===== src/rtl/wb_regfile.sv =====
// wb_regfile -- writeback stage and architectural register file.
//
// Selects the writeback value from the MEM/WB bundle, commits it into a
// 2**ADDR_W entry register file (r0 hardwired to zero), serves two
// combinational decode read ports and counts committed writes.
//
// Ports:
//   clk, rst         rising-edge clock, asynchronous active-high reset
//   WB_W[1:0]        {RegWrite, MemtoReg}
//   ReadData_W       load data
//   ALUOut_W         ALU result
//   WriteReg_W       destination index
//   RA1_D / RA2_D    read indices (rs / rt)
//   RD1_D / RD2_D    read data
//   Result_W         selected writeback value (to forwarding unit)
//   WriteCount       committed register writes, wraps modulo 2**CNT_W
//
// Build option: define WB_REGFILE_BYPASS_EN to forward Result_W onto a read
// port that addresses the register being committed in the same cycle.
// Without it, reads return the stored (pre-write) value during that cycle.

module wb_rf_rdport #(
  parameter int DATA_W = 32,
  parameter int ADDR_W = 5
) (
  input  logic                                   rst,
  input  logic [(2**ADDR_W)-1:0][DATA_W-1:0]     regs,
  input  logic [ADDR_W-1:0]                      ra,
  input  logic                                   byp_hit,
  input  logic [DATA_W-1:0]                      byp_data,
  output logic [DATA_W-1:0]                      rd
);
  // r0 reads zero even if a bypass would match; reset forces zero too.
  always_comb begin
    rd = regs[ra];
    if (rst || ra == '0) rd = '0;
    else if (byp_hit)    rd = byp_data;
  end
endmodule

module wb_regfile #(
  parameter int DATA_W = 32,
  parameter int ADDR_W = 5,
  parameter int CNT_W  = 32
) (
  input  logic              clk,
  input  logic              rst,
  input  logic [1:0]        WB_W,
  input  logic [DATA_W-1:0] ReadData_W,
  input  logic [DATA_W-1:0] ALUOut_W,
  input  logic [ADDR_W-1:0] WriteReg_W,
  input  logic [ADDR_W-1:0] RA1_D,
  input  logic [ADDR_W-1:0] RA2_D,
  output logic [DATA_W-1:0] RD1_D,
  output logic [DATA_W-1:0] RD2_D,
  output logic [DATA_W-1:0] Result_W,
  output logic [CNT_W-1:0]  WriteCount
);
  localparam int DEPTH   = 2**ADDR_W;
  localparam int NUM_RDP = 2;

  logic                             reg_write;
  logic                             mem_to_reg;
  logic                             rel_hold;
  logic                             commit;
  logic [DEPTH-1:0][DATA_W-1:0]     regs;
  logic [NUM_RDP-1:0][ADDR_W-1:0]   ra;
  logic [NUM_RDP-1:0][DATA_W-1:0]   rd;
  logic [NUM_RDP-1:0]               byp_hit;

  assign reg_write = WB_W[1];
  assign mem_to_reg = WB_W[0];
  assign Result_W  = mem_to_reg ? ReadData_W : ALUOut_W;

  // rel_hold stays set through the first edge after reset drops, so a write
  // presented on the release edge is ignored and commits start one edge later.
  always_ff @(posedge clk or posedge rst)
    if (rst) rel_hold <= 1'b1;
    else     rel_hold <= 1'b0;

  assign commit = reg_write && (WriteReg_W != '0) && !rst && !rel_hold;

  // regs[0] is never a commit target, so it stays at its reset value of zero.
  always_ff @(posedge clk or posedge rst)
    if (rst)         regs <= '0;
    else if (commit) regs[WriteReg_W] <= Result_W;

  always_ff @(posedge clk or posedge rst)
    if (rst)         WriteCount <= '0;
    else if (commit) WriteCount <= WriteCount + CNT_W'(1);

  assign ra = {RA2_D, RA1_D};

  for (genvar p = 0; p < NUM_RDP; p++) begin : g_rdp
`ifdef WB_REGFILE_BYPASS_EN
    assign byp_hit[p] = commit && (ra[p] == WriteReg_W);
`else
    assign byp_hit[p] = 1'b0;
`endif
    wb_rf_rdport #(.DATA_W(DATA_W), .ADDR_W(ADDR_W)) u_rdp (
      .rst      (rst),
      .regs     (regs),
      .ra       (ra[p]),
      .byp_hit  (byp_hit[p]),
      .byp_data (Result_W),
      .rd       (rd[p])
    );
  end

  assign RD1_D = rd[0];
  assign RD2_D = rd[1];
endmodule


===== config.mk =====
export PLATFORM = asap7
export DESIGN_NAME = wb_regfile
export DESIGN_NICKNAME = d
export VERILOG_FILES = /design/src/rtl/wb_regfile.sv
export SDC_FILE = /design/constraint.sdc
export NUM_CORES = 2
export LEC_CHECK = 0
export ABC_AREA = 1
export BUFFER_PORTS_ARGS = -buffer_cell BUFx4_ASAP7_75t_R
export CORE_MARGIN = 0.5
export CORE_UTILIZATION = 35
export CORNER = BC
export DETAILED_ROUTE_END_ITERATION = 10
export MAX_ROUTING_LAYER = M5
export PLACE_DENSITY = 0.63
export SLEW_MARGIN = 5
export SYNTH_ARGS = -nofsm -noshare
export SYNTH_HDL_FRONTEND = slang
export SYNTH_HIERARCHICAL = 1
export SYNTH_MINIMUM_KEEP_SIZE = 0
export SYNTH_SLANG_ARGS = --single-unit

===== constraint.sdc =====
# times in ps, capacitances in fF
create_clock -name clk -period 4200 [get_ports clk]
set_input_delay 840 -clock clk [delete_from_list [all_inputs] [get_ports clk]]
set_output_delay 840 -clock clk [all_outputs]
set_load 5 [all_outputs]

### Word-level counts from Yosys, hierarchy flattened

Index checks and enable logic that the tools add are counted.

| word-level totals | value |
|---|---|
| bits in registers | 1057 |
| input port bits | 83 |
| logic and storage cells | 60 |
| output and inout bits | 128 |

| cells by class | value |
|---|---|
| add/sub/neg operators | 1 |
| reductions and logical operators | 11 |
| $lt $le $gt $ge | 4 |
| multiplexer cells | 10 |

Operators by type and width:

| cell | count |
|---|---|
| 1024-bit bitwise mux | 1 |
| 32-bit binary-select mux with 5-bit select | 2 |
| 32-bit two-way mux | 6 |
| 32-bit demux with 5-bit select | 1 |
| 32-bit by 1-bit adder with 32-bit output (second input constant) | 1 |
| 5-bit by 6-bit less-than comparator with 1-bit output (second input constant) | 3 |
| 5-bit zero test | 2 |
| 5-bit by 1-bit >= comparator with 1-bit output (second input constant) | 1 |
| 5-bit nonzero test | 1 |
| 1-bit logical AND | 4 |
| 1-bit zero test | 2 |
| 1-bit logical OR | 2 |

### Longest topological paths before layout

| depth | value |
|---|---|
| word-level depth | 5 |
| mapped depth | 11 |
| gate-level depth less buffers | 9 |

### Hierarchy

Netlist, hierarchy kept.

Modules (own cells, without submodules):

| module | sequential area each (um^2) | area each (um^2) | times used | cells each |
|---|---|---|---|---|
| wb_regfile | 388.557 | 776.298 | 1 | 5594 |
| wb_rf_rdport | 0.000 | 221.208 | 2 | 2272 |

### Worst setup path after synthesis

Ideal clock, no wire load.

| timing path | value |
|---|---|
| path type | input-to-reg |
| start point | input port rst |
| end point | register regs[967] (netlist name) |
| path slack | 839.6 ps |
| path buffers | 2 |
| required time | 4185.2 ps |
| arrival | 3345.6 ps |
| setup time | 14.8 ps |
| stages | 9 |
| cells stage by stage | INVx1 -> NAND3x1 -> AOI21x1 -> NAND2x1 -> INVx2 -> BUFx3 -> BUFx4f -> AND3x1 -> NOR2x1 |

| between the ends | value |
|---|---|
| longest elaborated chain between the ends | 3 |

RTL lines:

| element | RTL line | source |
|---|---|---|
| start, declared | 47 | `input logic rst,` |
| 1-bit zero test (no source line) | -- |  |
| 1-bit logical AND (2 in series) | 81 | `assign commit = reg_write && (WriteReg_W != '0) && !rst && !rel_hold;` |
| end signal, assigned by index | 86 | `else if (commit) regs[WriteReg_W] <= Result_W;` |
| end, declared | 66 | `logic [DEPTH-1:0][DATA_W-1:0] regs;` |

Every way passes these cells.
A chain may end at the register's enable or synchronous reset.

### Worst setup path after layout

| timing path | value |
|---|---|
| start point | input port RA2_D[0] |
| end point | output port RD2_D[15] |

| between the ends | value |
|---|---|
| longest elaborated chain between the ends | 3 |
| elaborated cells between the ends (all ways) | 5 |
| classes of those cells | mux: 3; reduce/logical: 2 |

RTL lines:

| element | RTL line | source |
|---|---|---|
| start, declared | 53 | `input logic [ADDR_W-1:0] RA2_D,` |
| 32-bit binary-select mux with 5-bit select / 5-bit zero test (equally long branches) | 35, 36 |  |
| 32-bit two-way mux (implied by the code) / 1-bit logical OR (equally long branches) | 35, 36 |  |
| 32-bit two-way mux * | 36 | `if (rst \|\| ra == '0) rd = '0;` |
| end, declared | 55 | `output logic [DATA_W-1:0] RD2_D,` |

Mark *: on every way between the ends. The rest lies on a longest branch, timed or not. The select of a mux whose other input is x is not followed.

==> key figures <==
Global routing
  • Vias in the first global route: 79,470
  • Largest net degree at the start of global routing: 111
  • GR Overflow Total: 0
  • GRT Overall Usage: 0.1608
  • First-pass GRT wire length: 53,610 um

Synth
  • Synth warn: 34
  • Yosys cell types: 29
  • Post-Syn Area: 1219 sq um
  • Avg Inst Size Synth: 0.1202 sq um
  • Yosys reg bits: 1,025
  • Synth top area share: 0.3188
  • Cell with the most instances after synthesis: INVx1
  • Post-synthesis async set-or-reset flop share: 1.000
  • Most used DFF post-synth: DFFASRHQNx1
  • Post-synthesis cell count: 10,140
  • Synth cell count leaders: 1,505 x INVx1, 1,305 x OAI21x1, 1,147 x OA21x2, 1,071 x NOR2x1, 1,025 x DFFASRHQNx1
  • Synth area leaders: DFFASRHQNx1 32%, OAI21x1 12%, OA21x2 9.6%
  • Register area share after synthesis: 0.3188
  • Cell accounting for the most synthesized area: DFFASRHQNx1

Detailed routing
  • Antenna Violating Nets Remaining: 0
  • Initial drt markers: 1,808
  • Drt via density: 8.152
  • DRT Pass-1 Iters: 6
  • M4 Wirelength: 4998 um
  • WL M2: 13,500 um
  • WL per Instance: 3.338 um
  • M3 WL: 18,780 um
  • Drc violations: 0
  • Post-Route WL: 38,200 um
  • Via count: 93,290

Worst setup path
  • WP buf/inv: 6
  • WP depth: 13
  • Worst Path Required: 3360 ps
  • CP peak stage delay: 63 ps
  • Worst Setup Path Type: primary input to output port
  • Crit path launch type: primary input
  • Most common cell on crit path: AOI21x1
  • Worst setup endpoint: RD2_D[15]
  • RR Startpoint: rel_hold
  • Worst Setup End Kind: output port
  • R2r setup slk: 3675 ps
  • Worst-case reg-to-reg path depth: 8
  • Worst-path fanout max: 82
  • WP data arrival: 1375 ps
  • Slowest CP cell: BUFx3
  • Worst reg2reg path endpoint: regs[256]
  • Worst-path cell chain: BUFx12 > INVx11 > BUFx6f > BUFx3 > BUFx3 > AND2x2 > OAI21x1 > AOI21x1 > NAND2x1 > NAND2x1 > AOI21x1 > AOI21x1 > BUFx4
  • Worst setup startpoint: RA2_D[0]
  • Delay-heaviest family, CP: buffers and inverters

Clock network
  • Cts-stage hold buffer count: 0
  • Worst-Skew Late Latency: 80 ps
  • # Post-CTS Setup Buffers: 0
  • Clock Path Buffers: 3
  • CTS buffer count: 59
  • H-Tree Depth: 2
  • CTS clock-pin slew for the worst setup and hold paths: 13 ps
  • Root Driver: BUFx16f
  • Post_cts resized: 0
  • Clock sink count: 1,025
  • CTS tree: done

Timing
  • Final Skew: 7.768 ps
  • Worst Max-Slew Pin Slew: 348.1 ps
  • RSZ-0062 raised after global routing: no
  • Hold slack: 38.31 ps
  • Crit path time final: 2215 ps
  • FMAX: 0.4515 GHz
  • Setup-failing EPs final: 0
  • Max-slew violations: 73
  • Final Hold Viols: 0
  • Normalized max-slew margin: -0.08795
  • Setup TNS: 0 ps
  • Setup ws final: 1985 ps
  • Tcrit/Tclk final: 0.5273

Die
  • Core area: 3471 sq um
  • Standard-cell rows: 218
  • Starting density of the core: 0.3511
  • Die height: 60.01 um
  • Die X: 60.01 um
  • Ports: 211
  • Die ar.: 3601 sq um

Status
  • Status: finished, violations left
  • Failing checks: slew limit

Final layout
  • Fillers: 17,040
  • Antenna diodes: 0
  • Share of cells above drive strength 1: 0.2013
  • Area delta synth->final: 5.067%
  • Final Cell Area: 1280 sq um
  • Util after Layout: 0.3689
  • Seq. cell area: 388.6 sq um
  • Area of the multi-input gates: 685.3 sq um
  • Final nets: 10,820

Place
  • DP Worst Slack: 2031 ps
  • GPL Wtd Cong: 0.6408
  • Post-DP HPWL: 22,420 um
  • DP Area: 1246 sq um
  • IO Port Bufs: 210

Min path
  • HP Class: register to register
  • Min-delay src: regs[897]

Flow run
  • Maxcap violations: 0

Power
  • Power Dens Cells: 824.6 nW/um^2
  • Leak: 0.6828 uW
  • Worst VDD drop: 804.8 uV
==> worst min-delay path by stage <==
stage                           end  cells after the start
after floorplan           regs[145]                      1
final                     regs[897]                      1
after global routing      regs[793]                      1
after global placement    regs[287]                      1
after detailed placement  regs[287]                      1
after CTS                 regs[287]                      1
==> stage by stage <==
stage,total power (uW),std cells
floorplan,677.3,11230
global placement,689.4,11330
detailed placement,690.5,11330
CTS,1049,11440
global route,1079,11440
finish,1056,11440
==> state kept, by name, summed over array words and instances (netlist names) <==
| register | cells |
|---|---|
| regs | 992 |
| rel_hold | 1 |
| WriteCount | 32 |
==> cells in the final DEF, fill, tap and decap left out, drive strengths merged <==
cell type  instances
OAI21           1305
XOR2              23
INV             1539
BUF              455
NAND3            266
OR2              265
OA21            1147
CKINVDC            3
TIEHI           1025
AO21             293
NOR2            1078
AND2             215
DFFASRHQN       1025
AND4               1
AOI21            777
TIELO             67
AND3             490
NOR3              23
NAND2            790
==> area by class of cell <==
| class | count | area share |
|---|---|---|
| multi-input combinational | 6673 | 0.5352 |
| sequential | 1025 | 0.3035 |
| inverter | 1517 | 0.05249 |
| tie | 1092 | 0.03730 |
| timing repair buffer | 369 | 0.03115 |
| clock buffer | 86 | 0.02329 |
| tap | 656 | 0.01494 |
| clock inverter | 25 | 0.002209 |
==> kinds of logic after synthesis <==
| group | count (synthesis) | synth area share |
|---|---|---|
| xor gates and xnor gates | 23 | 0.003027 |
| AOI/OAI and AO/OA | 3522 | 0.3163 |
| other | 2 | 0.00007178 |
| DFF | 1025 | 0.3188 |
| buffers and inverters | 2438 | 0.1196 |
| and+or+nand+nor | 3128 | 0.2422 |
==> power breakdown <==
part           internal (uW)  switching, uW
combinational            123            205
clock                    216            150
sequential               342           19.8
total                    680            375
==> per-layer routing <==
metal | vias to the layer above | global-route usage | part of all wire
M1 | 32430 | - | -
M2 | 53680 | 0.2897 | 0.35
M3 | 6758 | 0.2567 | 0.49
M4 | 419 | 0.03586 | 0.13
M5 | 0 | 0.01924 | 0.024
M6 | 0 | - | 0
M7 | - | - | 0
(Power assumes the default switching activity.)
